**src/rtl/lbp_pkg.sv**
```systemverilog
// Shared definitions for the LBP histogram stage: image geometry, bin count,
// histogram state encoding and the border-address test.
`timescale 1ns/1ps
package lbp_pkg;

  localparam int IMG_W = 128;
  localparam int IMG_H = 128;
  localparam int NBINS = 256;

  typedef enum logic [1:0] {
    ACCUM = 2'd0,
    FLUSH = 2'd1,
    DRAIN = 2'd2,
    DONE  = 2'd3
  } hist_state_t;

  // Address layout is {row[6:0], col[6:0]}; the outermost ring carries no LBP code.
  function automatic logic is_border(input logic [13:0] addr);
    logic [6:0] row;
    logic [6:0] col;
    row = addr[13:7];
    col = addr[6:0];
    return (row == 7'd0) || (row == 7'(IMG_H - 1)) ||
           (col == 7'd0) || (col == 7'(IMG_W - 1));
  endfunction

endpackage

```
**src/rtl/hist_ram.sv**
```systemverilog
// Histogram counter array: NBINS x CNT_W, one write port and one synchronous
// read port. A read of the address being written returns the old contents.
`timescale 1ns/1ps
module hist_ram
  import lbp_pkg::*;
#(
  parameter int CNT_W = 14
) (
  input  logic             clk,
  input  logic             we,
  input  logic [7:0]       waddr,
  input  logic [CNT_W-1:0] wdata,
  input  logic [7:0]       raddr,
  output logic [CNT_W-1:0] rdata
);

  logic [CNT_W-1:0] mem [NBINS];

  // Write and registered read share the edge, so the read sees pre-write data.
  always_ff @(posedge clk) begin
    if (we) mem[waddr] <= wdata;
    rdata <= mem[raddr];
  end

endmodule

```
**src/rtl/lbp_hist.sv**
```systemverilog
// lbp_hist: accumulates a 256-bin histogram of LBP codes from the engine's
// write stream, then streams the bins out over a valid/ready port.
// Build option LBP_HIST_SAT_EN: bin counters saturate instead of wrapping.
`timescale 1ns/1ps
module lbp_hist
  import lbp_pkg::*;
#(
  parameter int CNT_W = 14
) (
  input  logic             clk,
  input  logic             reset,
  input  logic             lbp_valid,
  input  logic [13:0]      lbp_addr,
  input  logic [7:0]       lbp_data,
  input  logic             finish,
  output logic             hist_valid,
  input  logic             hist_ready,
  output logic [7:0]       hist_bin,
  output logic [CNT_W-1:0] hist_count,
  output logic             hist_done,
  output logic [13:0]      pix_total,
  output logic             addr_err
);

  function automatic logic [CNT_W-1:0] bin_inc(input logic [CNT_W-1:0] c);
`ifdef LBP_HIST_SAT_EN
    return (&c) ? c : c + CNT_W'(1);
`else
    return c + CNT_W'(1);
`endif
  endfunction

  hist_state_t      state_q, state_d;
  logic [NBINS-1:0] bin_vld;
  logic [CNT_W-1:0] rdata;
  logic [7:0]       raddr;

  logic             border_p0, accept_p0;
  logic             vld_p1, fwd_p1;
  logic [7:0]       bin_p1;
  logic [CNT_W-1:0] fwd_cnt_p1, cur_p1, wdata_p1;

  logic [8:0]       rd_ptr;
  logic             rvld_p1, skid_vld, skid_vld_d, skid_load, issue, pop;
  logic [7:0]       rbin_p1, skid_bin, out_bin;
  logic [CNT_W-1:0] skid_cnt, head_cnt, out_cnt;

  // ---- stage 0: border check, accept, read address ----
  assign border_p0 = is_border(lbp_addr);
  assign accept_p0 = (state_q == ACCUM) && lbp_valid && !border_p0;
  assign raddr     = (state_q == DRAIN) ? rd_ptr[7:0] : lbp_data;

  // ---- stage 1: old count (forwarded if just written) plus one ----
  assign cur_p1   = fwd_p1 ? fwd_cnt_p1 : (bin_vld[bin_p1] ? rdata : '0);
  assign wdata_p1 = bin_inc(cur_p1);

  hist_ram #(.CNT_W(CNT_W)) u_ram (
    .clk   (clk),
    .we    (vld_p1),
    .waddr (bin_p1),
    .wdata (wdata_p1),
    .raddr (raddr),
    .rdata (rdata)
  );

  // ---- drain: RAM output is the head entry, skid holds one bin under back-pressure ----
  assign head_cnt   = bin_vld[rbin_p1] ? rdata : '0;
  assign out_bin    = skid_vld ? skid_bin : rbin_p1;
  assign out_cnt    = skid_vld ? skid_cnt : head_cnt;
  assign hist_valid = skid_vld | rvld_p1;
  assign hist_bin   = hist_valid ? out_bin : '0;
  assign hist_count = hist_valid ? out_cnt : '0;
  assign hist_done  = (state_q == DONE);
  assign pop        = hist_valid && hist_ready;
  // An unconsumed head moves into the skid; a read is issued only when the skid
  // will be empty next cycle, so the returning data always has a place to land.
  assign skid_vld_d = skid_vld ? (pop ? rvld_p1 : 1'b1) : (rvld_p1 && !pop);
  assign skid_load  = rvld_p1 && (skid_vld ? pop : !pop);
  assign issue      = (state_q == DRAIN) && !rd_ptr[8] && !skid_vld_d;

  // Next-state decode for the accumulate/flush/drain/done sequence.
  always_comb begin
    state_d = state_q;
    case (state_q)
      ACCUM:   if (finish) state_d = FLUSH;
      FLUSH:   state_d = DRAIN;
      DRAIN:   if (pop && (out_bin == 8'hFF)) state_d = DONE;
      DONE:    state_d = DONE;
      default: state_d = ACCUM;
    endcase
  end

  // Control state: FSM, per-bin valid bits, pipeline valids, status counters.
  always_ff @(posedge clk or negedge reset) begin
    if (!reset) begin
      state_q   <= ACCUM;
      bin_vld   <= '0;
      vld_p1    <= 1'b0;
      fwd_p1    <= 1'b0;
      pix_total <= '0;
      addr_err  <= 1'b0;
      rd_ptr    <= '0;
      rvld_p1   <= 1'b0;
      skid_vld  <= 1'b0;
    end else begin
      state_q  <= state_d;
      vld_p1   <= accept_p0;
      fwd_p1   <= accept_p0 && vld_p1 && (bin_p1 == lbp_data);
      if (vld_p1) bin_vld[bin_p1] <= 1'b1;
      if (accept_p0) pix_total <= pix_total + 14'd1;
      if ((state_q == ACCUM) && lbp_valid && border_p0) addr_err <= 1'b1;
      rvld_p1  <= issue;
      if (issue) rd_ptr <= rd_ptr + 9'd1;
      skid_vld <= skid_vld_d;
    end
  end

  // Datapath registers; qualified by the valids above so they need no reset.
  always_ff @(posedge clk) begin
    bin_p1     <= lbp_data;
    fwd_cnt_p1 <= wdata_p1;
    if (issue) rbin_p1 <= rd_ptr[7:0];
    if (skid_load) begin
      skid_bin <= rbin_p1;
      skid_cnt <= head_cnt;
    end
  end

endmodule

```
**config.mk**
```make
export PLATFORM = asap7
export DESIGN_NAME = lbp_hist
export DESIGN_NICKNAME = d
export VERILOG_FILES = /design/src/rtl/lbp_pkg.sv /design/src/rtl/hist_ram.sv /design/src/rtl/lbp_hist.sv
export SDC_FILE = /design/constraint.sdc
export NUM_CORES = 2
export LEC_CHECK = 0
export BUFFER_PORTS_ARGS = -buffer_cell BUFx3_ASAP7_75t_R
export CAP_MARGIN = 0
export CELL_PAD_IN_SITES_DETAIL_PLACEMENT = 2
export CELL_PAD_IN_SITES_GLOBAL_PLACEMENT = 2
export CORE_MARGIN = 1
export CORE_UTILIZATION = 43
export CORNER = WC
export DETAILED_ROUTE_END_ITERATION = 8
export GPL_TIMING_DRIVEN = 0
export PLACE_DENSITY_LB_ADDON = 0.1
export SYNTH_ARGS = -nofsm -noshare
export SYNTH_HDL_FRONTEND = slang
export SYNTH_SLANG_ARGS = --single-unit
```
**constraint.sdc**
```tcl
# times in ps, capacitances in fF
create_clock -name clk -period 1190 [get_ports clk]
set_input_delay 59.5 -clock clk [delete_from_list [all_inputs] [get_ports clk]]
set_output_delay 59.5 -clock clk [all_outputs]
set_load 5 [all_outputs]
```
# ---- Word-level counts from Yosys, hierarchy flattened
# Memory sizes are Yosys's and may differ from the RTL's. A register that Yosys moved wholly into a read port is not among the register bits.
# Cells that the tools add are included.
dict set report word_totals {
  output_inout_bits 39
  register_bits 338
  memories 1
  input_bits 27
  wordCells 77
  ramBits 3584
}
dict set report classes {
  eq_ne 9
  reduce_logical 23
  muxes 22
  magnitude_cmp 3
  bitwise 2
  add_sub_neg 3
}
# name words width read_ports rd_ports_with_merged_regs write_ports line_no
set memory_table {}
lappend memory_table {u_ram.mem 256 14 1 1 1 hist_ram.sv:17} ;# logic [CNT_W-1:0] mem [NBINS];
# cell n
set op_table {}
lappend op_table {{$or A256 B256 Y256} 1}
lappend op_table {{$mux W14} 5}
lappend op_table {{$add A14 B1 Y14 const B} 2}
lappend op_table {{$mux W8} 3}
lappend op_table {{$lt A8 B9 Y1 const B} 2}
lappend op_table {{$bmux W1 S8} 2}
lappend op_table {{$eq A7 B7 Y1 const B} 2}
lappend op_table {{$logic_not A7 Y1} 2}
lappend op_table {{$logic_and A1 B1 Y1} 12}
lappend op_table {{$add A9 B1 Y9 const B} 1}
lappend op_table {{$demux W1 S8} 1}
lappend op_table {{$eq A8 B8 Y1} 1}
lappend op_table {{$eq A8 B8 Y1 const B} 1}
lappend op_table {{$ge A8 B1 Y1 const B} 1}
lappend op_table {{$mux W1} 8}
lappend op_table {{$pmux W2 S4} 1}
lappend op_table {{$eq A2 B2 Y1 const B} 2}
lappend op_table {{$logic_not A1 Y1} 4}
lappend op_table {{$mux W2} 2}
lappend op_table {{$logic_or A1 B1 Y1} 3}
lappend op_table {{$eq A2 B1 Y1 const B} 1}
lappend op_table {{$logic_not A2 Y1} 1}
lappend op_table {{$ne A2 B1 Y1 const B} 1}
lappend op_table {{$ne A2 B2 Y1 const B} 1}
lappend op_table {{2 further kinds} 2}

# ---- Depth between registers and ports, before layout
dict set report depth {
  word_depth 8
  ltp_mapped 20
  mapped_depth_nobuf 12
}

# ---- Hierarchy
# From an unflattened synthesis, not the netlist that was laid out.
dict set report unflattened {
  hier_cells 21250
  hier_area_um2 2705.844
}
# module n_inst seq_area_each_um2 area_per_inst_um2 cells_per_inst
set modules_own_cells {}
lappend modules_own_cells {hist_ram 1 1049.177 2421.432 19218}
lappend modules_own_cells {lbp_hist 1 123.580 284.412 2032}

# ---- Worst setup path before layout
# Ideal clock, no wire load.
dict set report synth_timing {
  path_kind {flip-flop to flip-flop}
  from {reg bin_p1[3]}
  to {mem u_ram.mem[240][13]}
  t_required_ps 1162.7
  path_stages_with_launch 19
  arrival_time_ps 888.2
  setup_slack_ps 274.5
  path_buffers 7
  synth_period_minus_slack_ps 915.5
  setup_ps 27.3
  cell_sequence {DFFHQNx1 -> BUFx3 -> NAND2x1 -> BUFx2 -> OA33x2 -> NAND2x1 -> AOI22x1 -> OAI21x1 -> OR4x1 -> OA211x2 -> OR4x1 -> BUFx3 -> OR4x1 -> BUFx6f -> NOR2x2 -> BUFx2 -> BUFx2 -> OA211x2 -> BUFx3}
}
dict set report synth_between {
  elab_chain_len 5
}
# item line_no
set synth_lines {}
lappend synth_lines {{from (decl)} lbp_hist.sv:40} ;# logic [7:0] bin_p1;
lappend synth_lines {{from (signal assigned)} lbp_hist.sv:120} ;# bin_p1 <= lbp_data;
lappend synth_lines {{$bmux W1 S8} lbp_hist.sv:54} ;# assign cur_p1 = fwd_p1 ? fwd_cnt_p1 : (bin_vld[bin_p1] ? rdata : '0);
lappend synth_lines {{$mux W1 (implied by the code)} lbp_hist.sv:54}
lappend synth_lines {{$mux W14 (2 in a row)} lbp_hist.sv:54}
lappend synth_lines {{$add A14 B1 Y14} lbp_hist.sv:29} ;# return c + CNT_W'(1);
lappend synth_lines {{to (decl)} hist_ram.sv:17}
# Parallel ways exist; a longest one is shown, timed or not. The select of a mux whose other input is x is not followed.

# ---- Final worst setup path
dict set report layout_timing {
  from {reg state_q[0]}
  to {reg u_ram.rdata[11] (read register of u_ram.mem)}
}
dict set report layout_between {
  elab_chain_len 2
}
# item line_no
set layout_lines {}
lappend layout_lines {{from (decl)} lbp_hist.sv:33} ;# hist_state_t state_q, state_d;
lappend layout_lines {{from (signal assigned)} lbp_hist.sv:106} ;# state_q <= state_d;
lappend layout_lines {{$eq A2 B2 Y1} lbp_hist.sv:51} ;# assign raddr = (state_q == DRAIN) ? rd_ptr[7:0] : lbp_data;
lappend layout_lines {{$mux W8} lbp_hist.sv:51}
lappend layout_lines {{to (decl)} hist_ram.sv:14} ;# output logic [CNT_W-1:0] rdata
# Every way passes these cells.
# A chain may end at the register's enable or synchronous reset.

==> out/metrics.cfg <==
[floorplanning]
row_count = 297
core_area_um2 = 6450
die-area_um2 = 6810
pin_count = 66
initial_core_util_pct = 43.2
die_h_um = 82.5
fp.dieW_um = 82.5

[sta]
max_freq_mhz = 817
period_share_pct = 103
fin_ws_ps = -34.6
fin_crit_ps = 1225
finalMaxSlewViolations = 0
skew_ps = 23.0
finalHoldViolCount = 0
rsz0062_at_grt = no
setup_viol = 160
worst_pin_slew_ps = 316
relSlewSlack_pct = 1.16
hold_ws_ps = 40.6

[layout]
area_delta_synth_final_pct = 6.77
fin_area_um2 = 2980
final_cell_mix = 4433 x AO21x1, 3650 x DFFHQNx1, 3187 x NOR2x1
fin_nets = 22300
fin_util_pct = 46.1
regArea_um2 = 1170
diodes = 0
final_layout_size_suffix_gt1_share_pct = 26.9
fillCellCount = 40600
multi_input_area_um2 = 1420
layout_commonest_cell = AO21x1

[pwr]
p_int_uw = 5640
p_sw_share_pct = 38.2
power_frac_seq_pct = 33.2
ir_drop_mv = 1.69
p_sw_uw = 3520
power_density_nw_per_um2 = 3090
power_frac_comb_pct = 33.9
leakagePower_uw = 39.6
power_frac_clock_pct = 32.9

[run]
drv_cap = 0

[grt]
top_usage_layer = M2
grt_pass1_wl_mm = 187
grt_overflow_total = 0
grt_pass1_vias = 199000
grt_use_m4_pct = 18.6
grtUsageTotal_pct = 25.3
m3_usage_pct = 45.5
grt_use_m2_pct = 50.9
grt_max_degree = 95

[route]
firstDrtPassIters = 6
wire_per_inst_um = 6.44
vias = 251000
postRouteAntennaNets = 0
wl_mm = 151
drc = 0
drt-initial-drc-count = 7849
vias_per_cell = 10.7

[worst_setup_path]
critPathCaptureType = register
path_cells = INVx1, OR3x1, BUFx2, NAND2x2, BUFx2, BUFx2, BUFx2, AO21x1, OA211x2, OR3x1, AND3x1, OR3x1, AO21x1, OAI21x1, AO21x1
critical_path_class = reg2reg
path_max_fanout = 10
crit_family = buffers and inverters
r2r-start = state_q[0]$_DFFE_PN0P_
critPathArrivalTime_ps = 1407
cp.required_ps = 1373
critPathSlowestCell = BUFx2
r2r-end = u_ram.rdata[11]$_DFF_P_
crit_top_cell = BUFx2
startpoint_type = register
rr_worst_depth = 15
cp.depth = 15
r2r_slack_ps = -35
worstSetupStartpoint = state_q[0]$_DFFE_PN0P_
cpPeakStageDelay_ps = 157
cp-endpoint = u_ram.rdata[11]$_DFF_P_
cp.buffers_inverters = 5

[yosys]
synth_cell_types = 40
syn_area_per_cell_um2 = 0.129
seq_area_frac_synth_pct = 42.1
syn_area_um2 = 2790
yosysWarnings = 1
postSynthCellCount = 21600
synth-seq-cells = 3936

[place]
dp_hpwl_mm = 114
numPortBuffers = 65
placed_area_um2 = 2840
routabilityCongestion = 0.775
place_worst_setup_slack_ps = -157

[status]
violations = setup timing
status = finished, violations left

[min_path]
hp-start = lbp_data[2]
min_path_type = in2reg

[clock_tree]
cts_num_sinks = 3936
tritoncts = done
cts_root_buffer = BUFx16f
cts_buffer_depth = 4
h-tree-depth = 4
insertion_delay_ps = 206
numCtsBuffers = 231
clkTransAtPathRegs_ps = 24

==> cell type report <==
class                           instances  share of cell area, %
Buffer                               2552                   6.39
Clock buffer                          351                   4.03
Clock inverter                         74                  0.279
Inverter                              234                  0.345
Multi-Input combinational cell      14900                   47.6
Sequential cell                      3936                   39.4
Tap cell                             1042                   1.02
Tie cell                              286                  0.420
Timing Repair Buffer                  178                  0.546
==> cells by family after synthesis <==
group	synth area share (%)
DFF	42.1
adders and majority gates	0.00471
xor gates and xnor gates	0.207
and+or+nand+nor	24.1
buffers and inverters	7.15
other	0.00157
AOI/OAI and AO/OA	26.5
==> state kept, by name (all words and copies together), names as in the netlist <==
name,cells
skid_cnt,14
rd_ptr,9
rbin_p1,8
u_ram.rdata,14
state_q,2
skid_bin,8
skid_vld,1
fwd_cnt_p1,14
addr_err,1
rvld_p1,1
fwd_p1,1
vld_p1,1
bin_p1,8
u_ram.mem,3584
pix_total,14
bin_vld,256
==> tightest hold or removal path: stages <==
cell and delay [ps]:
BUFx2 23, BUFx2 27, BUFx2 27, BUFx3 31, BUFx2 31, BUFx2 32, BUFx2 30
==> what timing repair did <==
action                                  CTS  global route
hold buffers                             86             0
gates cloned                              0             0
pin swaps                                 2             4
setup buffers                             5             9
endpoints found under the hold margin   232             0
resized for setup                        48            32
setup endpoints to repair              1873           819
==> through the flow <==
stage          setup TNS (ps)  power (uW)  instances
2_1_floorplan               0        4810      21900
3_3_place_gp          -110832        6060      23000
3_5_place_dp          -105389        6070      23000
4_1_cts                     0        8960      23500
5_1_grt                     0        9170      23500
6_report                -1320        9200      23500
==> worst min-delay path by stage <==
stage / end / slack (ps) / cells past startpoint
3_5_place_dp: pix_total[12]$_DFFE_PN0P_ / 52 / 1
2_1_floorplan: addr_err$_DFFE_PN0P_ / 31 / 0
6_report: bin_p1[2]$_DFF_P_ / 41 / 7
5_1_grt: bin_p1[4]$_DFF_P_ / 32 / 7
3_3_place_gp: bin_p1[0]$_DFF_P_ / 76 / 1
4_1_cts: addr_err$_DFFE_PN0P_ / 2 / 9
==> power groups by stage <==
stage,combinational (uW),clock (uW),sequential [uW]
floorplan,1660,0,3150
global placement,2900,0,3160
detailed placement,2910,0,3160
CTS,2920,2980,3060
global route,3040,3080,3060
finish,3120,3020,3060
==> layer usage <==
metal | wire (um) | part of all wire, %
M7 | 29 | 0.019
M6 | 996 | 0.66
M5 | 10500 | 6.9
M4 | 30100 | 20
M3 | 63800 | 42
M2 | 46100 | 30
==> synthesized netlist by cell type, drive strengths merged <==
library cell	count	area share (%)
OAI21	79	0.33
AND4	8	0.029
AO211	1	0.0084
OAI22	1	0.0052
OA33	16	0.084
OR5	7	0.029
OA21	322	1.2
AO31	10	0.084
AOI211	44	0.28
AO32	16	0.067
OA211	1364	5.7
OR3	543	1.7
AOI221	4	0.029
BUF	2555	6.8
DFFHQN	3650	38
INV	234	0.37
AO221	891	4.7
OA22	6	0.031
MAJ	1	0.0047
AO22	16	0.075
OR2	84	0.26
XOR2	12	0.069
AO21	4433	14
AOI22	2	0.010
NOR2	3188	10
OR4	239	0.87
TIEHI	1	0.0016
NAND2	1235	3.9
AOI21	10	0.042
NAND3	1	0.0058
AND3	1281	4.0
AND2	1049	3.3
DFFASRHQN	286	3.9
XNOR2	24	0.14
Power figures use the tool's default switching activity.
